### src/rtl/dma_xfer_engine.sv
// DMA transfer engine: moves LEN words (one read then one write per word)
// over a single-outstanding valid/ready bus master using the register-file
// control, io_address and mem_address values.
//
// Ports:
//   clk, reset         clock; asynchronous active-high reset
//   cfg_control        [0]=start [1]=dir [2]=abort [16+:LEN_WIDTH]=length
//   cfg_io_address     io-side start address
//   cfg_mem_address    memory-side start address
//   req_valid/write/addr/wdata, req_ready   request channel
//   rsp_valid/rdata/err                      read response channel
//   busy               transfer in progress
//   intr_pulse         one-cycle pulse on completion, abort or error
//   status_err         last transfer ended on a read error (sticky)
//   status_abort       last transfer was aborted (sticky)
//   words_done         words written in the current/last transfer
module dma_xfer_engine #(
    parameter int ADDR_WIDTH = 32,
    parameter int DATA_WIDTH = 32,
    parameter int LEN_WIDTH  = 16,
    parameter int ADDR_STEP  = 4
) (
    input  logic                  clk,
    input  logic                  reset,
    input  logic [DATA_WIDTH-1:0] cfg_control,
    input  logic [ADDR_WIDTH-1:0] cfg_io_address,
    input  logic [ADDR_WIDTH-1:0] cfg_mem_address,
    output logic                  req_valid,
    output logic                  req_write,
    output logic [ADDR_WIDTH-1:0] req_addr,
    output logic [DATA_WIDTH-1:0] req_wdata,
    input  logic                  req_ready,
    input  logic                  rsp_valid,
    input  logic [DATA_WIDTH-1:0] rsp_rdata,
    input  logic                  rsp_err,
    output logic                  busy,
    output logic                  intr_pulse,
    output logic                  status_err,
    output logic                  status_abort,
    output logic [LEN_WIDTH-1:0]  words_done
);

    typedef enum logic [2:0] {
        S_IDLE,
        S_RD_REQ,
        S_RD_RSP,
        S_WR_REQ,
        S_DONE
    } state_t;

    localparam logic [ADDR_WIDTH-1:0] STEP = ADDR_WIDTH'(ADDR_STEP);

    state_t                state_q, state_d;
    logic                  start_q, start_d;
    logic                  abort_pend_q, abort_pend_d;
    logic [ADDR_WIDTH-1:0] src_q, src_d;
    logic [ADDR_WIDTH-1:0] dst_q, dst_d;
    logic [LEN_WIDTH-1:0]  len_q, len_d;
    logic [DATA_WIDTH-1:0] data_q, data_d;
    logic [LEN_WIDTH-1:0]  words_done_q, words_done_d;
    logic                  req_valid_q, req_valid_d;
    logic                  req_write_q, req_write_d;
    logic [ADDR_WIDTH-1:0] req_addr_q, req_addr_d;
    logic [DATA_WIDTH-1:0] req_wdata_q, req_wdata_d;
    logic                  busy_q, busy_d;
    logic                  intr_pulse_q, intr_pulse_d;
    logic                  status_err_q, status_err_d;
    logic                  status_abort_q, status_abort_d;

    logic                  start_edge;
    logic                  cfg_dir;
    logic                  cfg_abort;
    logic [LEN_WIDTH-1:0]  cfg_len;
    logic                  abort_now;
    logic                  last_word;
    logic                  unused_cfg;

    assign start_edge = cfg_control[0] & ~start_q;
    assign cfg_dir    = cfg_control[1];
    assign cfg_abort  = cfg_control[2];
    assign cfg_len    = cfg_control[16 +: LEN_WIDTH];
    // Only a handful of control bits carry meaning; fold the rest away.
    assign unused_cfg = ^cfg_control;

    // An abort raised in the very cycle a decision is taken still counts.
    assign abort_now  = abort_pend_q | cfg_abort;
    assign last_word  = (words_done_q + LEN_WIDTH'(1)) == len_q;

    always_comb begin
        state_d        = state_q;
        start_d        = cfg_control[0];
        abort_pend_d   = abort_pend_q;
        src_d          = src_q;
        dst_d          = dst_q;
        len_d          = len_q;
        data_d         = data_q;
        words_done_d   = words_done_q;
        status_err_d   = status_err_q;
        status_abort_d = status_abort_q;

        if (state_q != S_IDLE && cfg_abort) begin
            abort_pend_d = 1'b1;
        end

        case (state_q)
            S_IDLE: begin
                if (start_edge) begin
                    src_d          = cfg_dir ? cfg_mem_address : cfg_io_address;
                    dst_d          = cfg_dir ? cfg_io_address : cfg_mem_address;
                    len_d          = cfg_len;
                    words_done_d   = '0;
                    status_err_d   = 1'b0;
                    status_abort_d = 1'b0;
                    abort_pend_d   = 1'b0;
                    state_d        = (cfg_len != '0) ? S_RD_REQ : S_DONE;
                end
            end
            S_RD_REQ: begin
                if (req_ready) begin
                    state_d = S_RD_RSP;
                end
            end
            S_RD_RSP: begin
                if (rsp_valid) begin
                    if (rsp_err) begin
                        status_err_d   = 1'b1;
                        status_abort_d = abort_now;
                        state_d        = S_DONE;
                    end else begin
                        data_d  = rsp_rdata;
                        state_d = S_WR_REQ;
                    end
                end
            end
            S_WR_REQ: begin
                if (req_ready) begin
                    words_done_d = words_done_q + LEN_WIDTH'(1);
                    src_d        = src_q + STEP;
                    dst_d        = dst_q + STEP;
                    if (last_word || abort_now) begin
                        status_abort_d = abort_now;
                        state_d        = S_DONE;
                    end else begin
                        state_d = S_RD_REQ;
                    end
                end
            end
            S_DONE: begin
                state_d = S_IDLE;
            end
            default: begin
                state_d = S_IDLE;
            end
        endcase

        // Outputs are registered images of the next state, so a request
        // appears the cycle after the edge that decided it.
        busy_d       = state_d != S_IDLE;
        intr_pulse_d = state_d == S_DONE;
        req_valid_d  = (state_d == S_RD_REQ) || (state_d == S_WR_REQ);
        req_write_d  = state_d == S_WR_REQ;
        req_addr_d   = '0;
        req_wdata_d  = '0;
        if (state_d == S_RD_REQ) begin
            req_addr_d = src_d;
        end else if (state_d == S_WR_REQ) begin
            req_addr_d  = dst_d;
            req_wdata_d = data_d;
        end
    end

    always_ff @(posedge clk or posedge reset) begin
        if (reset) begin
            state_q        <= S_IDLE;
            start_q        <= 1'b0;
            abort_pend_q   <= 1'b0;
            src_q          <= '0;
            dst_q          <= '0;
            len_q          <= '0;
            data_q         <= '0;
            words_done_q   <= '0;
            req_valid_q    <= 1'b0;
            req_write_q    <= 1'b0;
            req_addr_q     <= '0;
            req_wdata_q    <= '0;
            busy_q         <= 1'b0;
            intr_pulse_q   <= 1'b0;
            status_err_q   <= 1'b0;
            status_abort_q <= 1'b0;
        end else begin
            state_q        <= state_d;
            start_q        <= start_d;
            abort_pend_q   <= abort_pend_d;
            src_q          <= src_d;
            dst_q          <= dst_d;
            len_q          <= len_d;
            data_q         <= data_d;
            words_done_q   <= words_done_d;
            req_valid_q    <= req_valid_d;
            req_write_q    <= req_write_d;
            req_addr_q     <= req_addr_d;
            req_wdata_q    <= req_wdata_d;
            busy_q         <= busy_d;
            intr_pulse_q   <= intr_pulse_d;
            status_err_q   <= status_err_d;
            status_abort_q <= status_abort_d;
        end
    end

    assign req_valid    = req_valid_q;
    assign req_write    = req_write_q;
    assign req_addr     = req_addr_q;
    assign req_wdata    = req_wdata_q;
    assign busy         = busy_q;
    assign intr_pulse   = intr_pulse_q;
    assign status_err   = status_err_q;
    assign status_abort = status_abort_q;
    assign words_done   = words_done_q;

endmodule

### config.mk
export PLATFORM = asap7
export DESIGN_NAME = dma_xfer_engine
export DESIGN_NICKNAME = d
export VERILOG_FILES = /design/src/rtl/dma_xfer_engine.sv
export SDC_FILE = /design/constraint.sdc
export NUM_CORES = 1
export LEC_CHECK = 0
export ABC_AREA = 1
export BUFFER_PORTS_ARGS = -buffer_cell BUFx2_ASAP7_75t_R
export CORE_UTILIZATION = 40
export CORNER = TC
export CTS_BUF_LIST = BUFx16f_ASAP7_75t_R
export DETAILED_ROUTE_END_ITERATION = 12
export GPL_TIMING_DRIVEN = 0
export PLACE_DENSITY_LB_ADDON = 0.15
export SKIP_LAST_GASP = 1
export SYNTH_ARGS = -nofsm -noshare
export SYNTH_HDL_FRONTEND = slang
export SYNTH_SLANG_ARGS = --single-unit
### constraint.sdc
# times in ps, capacitances in fF
create_clock -name clk -period 1280 [get_ports clk]
set_input_delay 256 -clock clk [delete_from_list [all_inputs] [get_ports clk]]
set_output_delay 256 -clock clk [all_outputs]
set_load 1 [all_outputs]
Word level (Yosys, flattened, before mapping)
Cells that the tools add are included.

Flip-flop bits (word level): 203. Output and inout port bits: 86. Logic and storage cells: 86.

Add/subtract/negate cells: 3. Equality and inequality tests: 12. Muxes and demuxes: 38. Bitwise operators: 3. Reduce and logical (&&, ||, !) cells: 14.

Operator list (number): $mux W32 (13); $pmux W32 S2 (2); $add A32 B3 Y32 const B (2); $mux W16 (2); $pmux W16 S2 (1); $mux W3 (7); $add A16 B1 Y16 const B (1); $eq A16 B16 Y1 (1); $reduce_bool A16 Y1 (1); $pmux W3 S4 (1); $mux W1 (10); $ne A2 B2 Y1 const B (5); $eq A3 B2 Y1 const B (3); $reduce_bool A3 Y1 (3); $eq A3 B1 Y1 const B (2); $reduce_and A6 Y1 (1); $reduce_and A4 Y1 (1); $reduce_bool A2 Y1 (2); $eq A3 B3 Y1 const B (1); $logic_not A3 Y1 (1); $pmux W1 S3 (1); $reduce_and A3 Y1 (1); $logic_or A1 B1 Y1 (2); $pmux W1 S2 (1); other kinds (5) (5).

Longest topological paths before layout
Gate-level depths: netlist (run 1).

Depth in word-level cells: 9. Mapped depth: 16. Gate-level depth less buffers: 14.

Worst setup path before layout (run 1)
OpenSTA, ideal clock, no wires.

Kind: input to register. From: input req_ready. To: register req_addr_q[27], in the netlist req_addr[27]. Arrival: 508.1 ps. Required time: 1257.1 ps. Setup slack: 749.0 ps. Cell stages on the path: 11. Cells stage by stage: AND3x1 > NAND2x1 > NOR2x1 > AND3x1 > NAND2x1 > INVx1 > AND3x1 > OAI21x1 > NAND2x1 > NAND3x1 > NAND2x1.

RTL lines: start, declared (RTL line 32) `input logic req_ready,`; $mux W32 (RTL line 136) `if (req_ready) begin`; $pmux W32 S2 (RTL line 105) `case (state_q)`; named net dst_d[27] (RTL line 57) `logic [ADDR_WIDTH-1:0] dst_q, dst_d;`; $mux W32 (RTL line 166) `end else if (state_d == S_WR_REQ) begin`; $mux W32 (RTL line 164) `if (state_d == S_RD_REQ) begin`; named net req_addr_d[27] (RTL line 63) `logic [ADDR_WIDTH-1:0] req_addr_q, req_addr_d;`; end signal, assigned (RTL line 201) `req_addr_q <= req_addr_d;`; end, declared (RTL line 63).

The timed path passes the listed nets, and every way through them passes these cells. A chain may end at the register's enable or synchronous reset.

Worst setup path after layout (run 1)
From: input cfg_control[0]. To: register req_addr_q[0], in the netlist req_addr[0].

RTL lines: start, declared (RTL line 25) `input logic [DATA_WIDTH-1:0] cfg_control,`; $and A1 B1 Y1 (RTL line 78) `assign start_edge = cfg_control[0] & ~start_q;`; $mux W32 (RTL line 107) `if (start_edge) begin`; $pmux W32 S2 (RTL line 105); named net src_d[0] (RTL line 56) `logic [ADDR_WIDTH-1:0] src_q, src_d;`; $mux W32 (RTL line 164); named net req_addr_d[0] (RTL line 63).

The timed path passes the listed nets, and every way through them passes these cells.

==> impl_metrics.csv, run 1 <==
group,metric,value,unit
synth,yosys.area_share.xor_xnor,3.229,%
die,dieArea,550.4,um2
cts,cts_tree,"done",
sta,max_freq,1814,MHz
synth,ys_seq_elements,201,
synth,ys_top_cells_by_count,"INVx1 (239), DFFASRHQNx1 (201), NAND2x1 (138), NOR2x1 (118), AO21x1 (108)",
worst_hold_path,worstHoldStart,"src_q[1]$_DFF_PP0_",
cts,root_buffer,"BUFx16f",
route,num_vias,14150,
cts,cts_hold_buf,0,
die,initial_core_util,40.39,%
route,wire_per_inst,2.548,um
worst_hold_path,hold_end,"src_q[1]$_DFF_PP0_",
grt,grt_pass1_wl,7378,um
grt,grt_pass1_vias,12740,
placement,hpwl,3920,um
pwr,power_leakage,153.0,nW
setup_path,cp.arrival,598,ps
setup_path,path_max_fanout,10,
placement,place.port_buffers,205,
setup_path,r2r-end,"req_addr[20]$_DFF_PP0_",
cells_and_area,synthToLayoutAreaGrowth,19.21,%
route,drt_first_pass_iters,6,
die,die_y,23.46,um
sta,hold_viol,0,
placement,routabilityCongestion,0.5987,
sta,setup_tns,0,ps
die,die_w,23.46,um
pwr,vdd_drop_max,1.536,mV
synth,yosysWarnings,1,
cts,cts_setup_buffers,0,
die,coreArea,456.1,um2
die,ios,219,
synth,yosysMostFrequentCell,"INVx1",
cts,ctsResizeCount,0,
cells_and_area,insertedDiodeCount,0,
synth,syn_area,184.2,um2
synth,syn_avg_cell_area,0.1324,um2
sta,fin_worst_skew,7.490,ps
grt,overflow,0,
sta,worstMarginPinSlew,146.4,ps
route,drt-total-wl,5046,um
grt,grt_usage,10.73,%
synth,synth_top_area_share,41.36,%
synth,synthAdderAreaFrac,0,%
route,avgViaCountPerCell,7.148,
setup_path,crit_type,"primary input to flop",
synth,async_flop_share,100.0,%
sta,holdWs,66.28,ps
status,status,"complete, no violations",
setup_path,rr_worst_depth,15,
route,remaining_drc_errors,0,
cells_and_area,fin_nets,1949,
worst_hold_path,holdPathStages,2,
grt,grt_max_degree,56,
synth,synthCells,1391,
sta,slew_viol_final,0,
cts,htree_levels,1,
route,drt_iter0_markers,318,
sta,rsz0062_at_grt,"no",
sta,fin_crit_sh,43.07,%
worst_hold_path,hp-class,"flop to flop",
cts,clockBufferDepth,3,
synth,synth_comb_area_leader,"simple AND/OR/NAND/NOR gates",
cells_and_area,layout-drive-gt1-share,27.88,%
synth,yosys-top-cells-area,"DFFASRHQNx1 (41%), NAND2x1 (6.6%), NAND3x1 (6.4%)",
synth,ys_types,33,
cts,cts_buffers,14,
setup_path,startpoint_type,"primary input",
synth,yosys.area.top_type,"DFFASRHQNx1",
setup_path,reg2reg_slack,789,ps
synth,synth_compound_area_share,17.31,%
cts,clock_latency,70,ps
cells_and_area,final_util,48.15,%
sta,fin_crit,551.3,ps
synth,synthFlopType,"DFFASRHQNx1",
cts,clock-sinks,201,
setup_path,worstPathRequired,1327,ps
synth,synthSimpleGateAreaFrac,28.18,%
route,postRouteAntennaNets,0,
flow_run,cap_violations,0,
cells_and_area,fillerInstances,2466,
die,rows,79,
sta,slew_headroom,54.24,%
synth,ys_seq_area_share,41.36,%
setup_path,crit-reg2reg-launch,"words_done[1]$_DFFE_PP0P_",
setup_path,end_kind,"flop",
sta,setup_viol,0,
cts,path_clk_slew,18,ps
pwr,power_density,3995,nW/um2
-- kinds of logic after synthesis --
| kind of cell | count (synthesis) |
|---|---|
| xor+xnor | 37 |
| flops | 201 |
| other cells | 1 |
| compound gates | 299 |
| simple gates | 520 |
| buf+inv | 333 |
-- worst max path at each step --
stage | from | to | slack [ps]
6_report | cfg_control[0] | req_addr[0]$_DFF_PP0_ | 729
5_1_grt | cfg_control[0] | req_addr[0]$_DFF_PP0_ | 722
4_1_cts | cfg_control[0] | req_addr[0]$_DFF_PP0_ | 737
3_5_place_dp | cfg_control[0] | req_addr[0]$_DFF_PP0_ | 659
3_3_place_gp | reset | req_addr[11]$_DFF_PP0_ | 274
2_1_floorplan | reset | abort_pend_q$_DFF_PP0_ | 473
-- final cells by class --
cell class | count | area [um2] | share of cell area, %
Buffer | 94 | 7.786 | 3.545
Tie cell | 201 | 8.792 | 4.003
Inverter | 239 | 10.50 | 4.780
Tap cell | 158 | 4.607 | 2.098
Multi-Input combinational cell | 856 | 89.74 | 40.86
Clock buffer | 15 | 4.811 | 2.191
Clock inverter | 7 | 0.4811 | 0.2191
Timing Repair Buffer | 209 | 16.69 | 7.602
Sequential cell | 201 | 76.20 | 34.70
-- metrics by stage --
stage                     cell area (um2)  worst slack, ps  power, mW  cells
after floorplan                     193.0            473.1     0.6402   1591
after global placement              212.5            274.3     0.7228   1954
after detailed placement            214.3            659.3     0.7250   1958
after CTS                           219.6            737.3     0.8798   1980
after global routing                219.6            722.0     0.9086   1980
final                               219.6            728.7     0.8773   1980
-- cells in the final DEF, fill, tap and decap left out, types with 2 or more instances in the layout --
cell and count:
AO32x1 26, AND3x1 76, AND4x1 13, INVx4 2, AO221x1 17, XOR2x2 36, OA211x2 25, OR3x1 8
BUFx16f 15, INVx2 4, INVx1 239, OR4x1 11, AND2x2 61, NOR3x1 4, BUFx2 289, BUFx12f 4
NAND3x1 74, BUFx24 4, OR2x2 8, AO22x1 8, NOR2x2 2, AOI22x1 6, NAND2x1 138, DFFASRHQNx1 201
AND5x1 5, AOI21x1 21, TIEHIx1 201, OA21x2 49, OAI21x1 36, BUFx3 4, NOR2x1 118, AO21x1 108
OAI22x1 3, NAND2x2 2
-- sequential cells by signal (all words and copies together) (netlist names), 2 cells and up --
signal      cells
req_addr       32
state_q         2
data_q         32
dst_q          32
words_done     16
req_wdata      32
src_q          32
len_q          16
-- power by group --
part           total, mW  switching [mW]  internal, mW  leakage, nW
clock              0.154          0.0711        0.0827         8.16
sequential         0.301          0.0447         0.256         31.9
combinational      0.423           0.246         0.176          113
-- per-layer routing --
layer	routed length, um	vias up	GRT usage, %
M7	0	-	0
M6	0	0	0
M5	179	0	2.631
M4	493	174	2.307
M3	2475	926	22.17
M2	1898	7910	25.30
M1	-	5143	-
-- worst max-delay path, stage by stage --
cell,delay [ps]
BUFx2,15
AND2x2,34
AND3x1,36
BUFx2,39
BUFx2,43
BUFx2,50
INVx1,50
OAI21x1,31
NAND3x1,15
NAND2x1,17
(Power assumes the default switching activity.)
==> run 2: changes to the inputs <==
==> constraint.sdc (replaced) <==
# times in ps, capacitances in fF
create_clock -name clk -period 460 [get_ports clk]
set_input_delay 92 -clock clk [delete_from_list [all_inputs] [get_ports clk]]
set_output_delay 92 -clock clk [all_outputs]
set_load 1 [all_outputs]
==> run 2 against run 1 <==
Compared with the run above:
- largest power group unchanged
- critical path type is now flop to flop
- utilization grew 0.40 points
- global-route usage grew 0.073 points
- hold slack lost 45 ps
- worst setup slack lost 720 ps
- flip-flop and latch count is the same
- sequential power grew to 2.8 times the previous value
- first-iteration DRC count grew 20%
==> impl_metrics.csv, run 2 (same netlist as run 1, synthesis figures left out) <==
group,metric,value,unit
setup_path,reg2reg_slack,10,ps
cells_and_area,seq_area,76.20,um2
cts,cts_tree,"done",
setup_path,end_kind,"flop",
flow_run,cap_violations,0,
cells_and_area,insertedDiodeCount,0,
setup_path,cp-startpoint,"state_q[1]$_DFF_PP0_",
setup_path,r2r-end,"req_addr[21]$_DFF_PP0_",
cells_and_area,fin_nets,1965,
setup_path,path_max_fanout,10,
die,initial_core_util,40.39,%
worst_hold_path,holdPathStages,1,
cells_and_area,final_common_cell,"BUFx2",
placement,place.port_buffers,205,
route,drt-total-wl,5071,um
cts,clock-sinks,201,
pwr,pwr-share-seq,33.8,%
cells_and_area,synthToLayoutAreaGrowth,20.21,%
placement,dpl_cell_area,213.9,um2
sta,fin_crit_sh,97.80,%
grt,grt_max_degree,63,
cts,htree_levels,1,
sta,setup_ws,10.13,ps
setup_path,rr_worst_depth,9,
cts,clock_latency,72,ps
cells_and_area,multi_input_area,89.80,um2
setup_path,cp.arrival,499,ps
grt,grt_usage,10.80,%
cells_and_area,fillerInstances,2478,
route,drt_first_pass_iters,5,
cells_and_area,final_cell_mix,"BUFx2 (287), INVx1 (239), DFFASRHQNx1 (201), TIEHIx1 (201), NAND2x1 (138)",
sta,setup_viol,0,
sta,max_freq,2223,MHz
cts,cts_buffers,14,
setup_path,crit_type,"flop to flop",
pwr,p_int,1.455,mW
setup_path,worstPathRequired,509,ps
pwr,p_clk_share,17.6,%
route,avgViaCountPerCell,7.160,
cells_and_area,final_area,221.4,um2
route,remaining_drc_errors,0,
sta,hold_viol,0,
route,postRouteAntennaNets,0,
grt,grt_pass1_wl,7456,um
grt,grt_pass1_vias,12880,
setup_path,setup.worst_path.end,"req_addr[21]$_DFF_PP0_",
sta,fin_crit,449.9,ps
placement,dp_slack,-29.19,ps
cts,root_buffer,"BUFx16f",
pwr,sw_frac_of_total,41.22,%
worst_hold_path,hp-class,"primary input to flop",
cells_and_area,fin_cells,1997,
placement,routabilityCongestion,0.5922,
grt,overflow,0,
sta,slew_headroom,57.69,%
sta,worstMarginPinSlew,135.4,ps
cells_and_area,layout-drive-gt1-share,28.60,%
cts,path_clk_slew,18,ps
pwr,power.total,2.475,mW
die,die_w,23.46,um
die,ios,219,
route,num_vias,14300,
die,coreArea,456.1,um2
pwr,vdd_drop_max,4.595,mV
pwr,combPwrFrac,48.6,%
status,status,"complete, no violations",
pwr,power_leakage,156.9,nW
route,wire_per_inst,2.539,um
sta,rsz0062_at_grt,"no",
die,dieArea,550.4,um2
placement,hpwl,3909,um
cts,clockBufferDepth,3,
setup_path,crit-reg2reg-launch,"state_q[1]$_DFF_PP0_",
setup_path,startpoint_type,"flop",
pwr,power_switching,1.020,mW
cts,cts_hold_buf,0,
pwr,power_density,11180,nW/um2
route,drt_iter0_markers,383,
placement,dpl.cell_count,1957,
die,die_y,23.46,um
die,rows,79,
sta,slew_viol_final,0,
sta,fin_worst_skew,8.270,ps
## run 2: cell types whose count changed in the layout (fill, tap and decap cells not counted), sizes merged
| cell | before | now |
|---|---|---|
| INV | 246 | 247 |
| BUF | 318 | 334 |
## run 2: power by group through the flow
stage          Clock, mW  Combinational, mW  Sequential (mW)
6_report           0.436               1.20            0.837
5_1_grt            0.457               1.26            0.846
4_1_cts            0.443               1.19            0.837
3_5_place_dp           0               1.17            0.846
3_3_place_gp           0               1.16            0.848
2_1_floorplan          0              0.949            0.830
## run 2: how the worst min path moves through the flow
| stage | slack (ps) | to | startpoint |
|---|---|---|---|
| after global routing | 19 | start_q$_DFF_PP0_ | cfg_control[0] |
| after floorplan | 65 | dst_q[0]$_DFF_PP0_ | dst_q[0]$_DFF_PP0_ |
| final | 22 | start_q$_DFF_PP0_ | cfg_control[0] |
| after detailed placement | 67 | src_q[0]$_DFF_PP0_ | src_q[0]$_DFF_PP0_ |
| after CTS | 20 | start_q$_DFF_PP0_ | cfg_control[0] |
| after global placement | 67 | src_q[0]$_DFF_PP0_ | src_q[0]$_DFF_PP0_ |
## run 2: worst max-delay path, stage by stage (launching register included)
cell and delay (ps):
DFFASRHQNx1 76, INVx1 39, AND3x1 71, INVx1 41
BUFx2 53, BUFx2 53, OA21x2 37, OAI21x1 17
NAND3x1 15, NAND2x1 16
## run 2: area by class of cell
cell class / count / share of cell area, %
multi-input combinational: 856 / 40.55
sequential: 201 / 34.41
timing repair buffer: 225 / 8.131
inverter: 239 / 4.754
tie: 201 / 3.970
buffer: 94 / 3.648
clock buffer: 15 / 2.173
tap: 158 / 2.081
clock inverter: 8 / 0.2831
## run 2: routing by layer
| metal | track usage [%] | up-vias | share of wire, % | wire length (um) |
|---|---|---|---|---|
| M7 | 0 | - | 0 | 0 |
| M3 | 22.22 | 936 | 49 | 2470 |
| M5 | 2.486 | 0 | 3.5 | 179 |
| M6 | 0 | 0 | 0 | 0 |
| M1 | - | 5175 | - | - |
| M2 | 25.80 | 8023 | 38 | 1913 |
| M4 | 2.266 | 164 | 10 | 507 |
## run 2: repair_timing
action / in CTS / in global routing
resized for setup: 8 / 5
setup buffers: 9 / 7
gates cloned: 0 / 1
endpoints found under the setup margin: 63 / 63
pin swaps: 3 / 5
## run 2: metrics by stage
step                      util, %  TNS [ps]  hold slack [ps]
after detailed placement    46.90     -1038            67.43
after floorplan                 -         0            64.99
final                       48.55         0            21.77
after global placement      46.60     -2829            66.64
after CTS                   48.33         0            20.06
after global routing        48.55         0            19.46
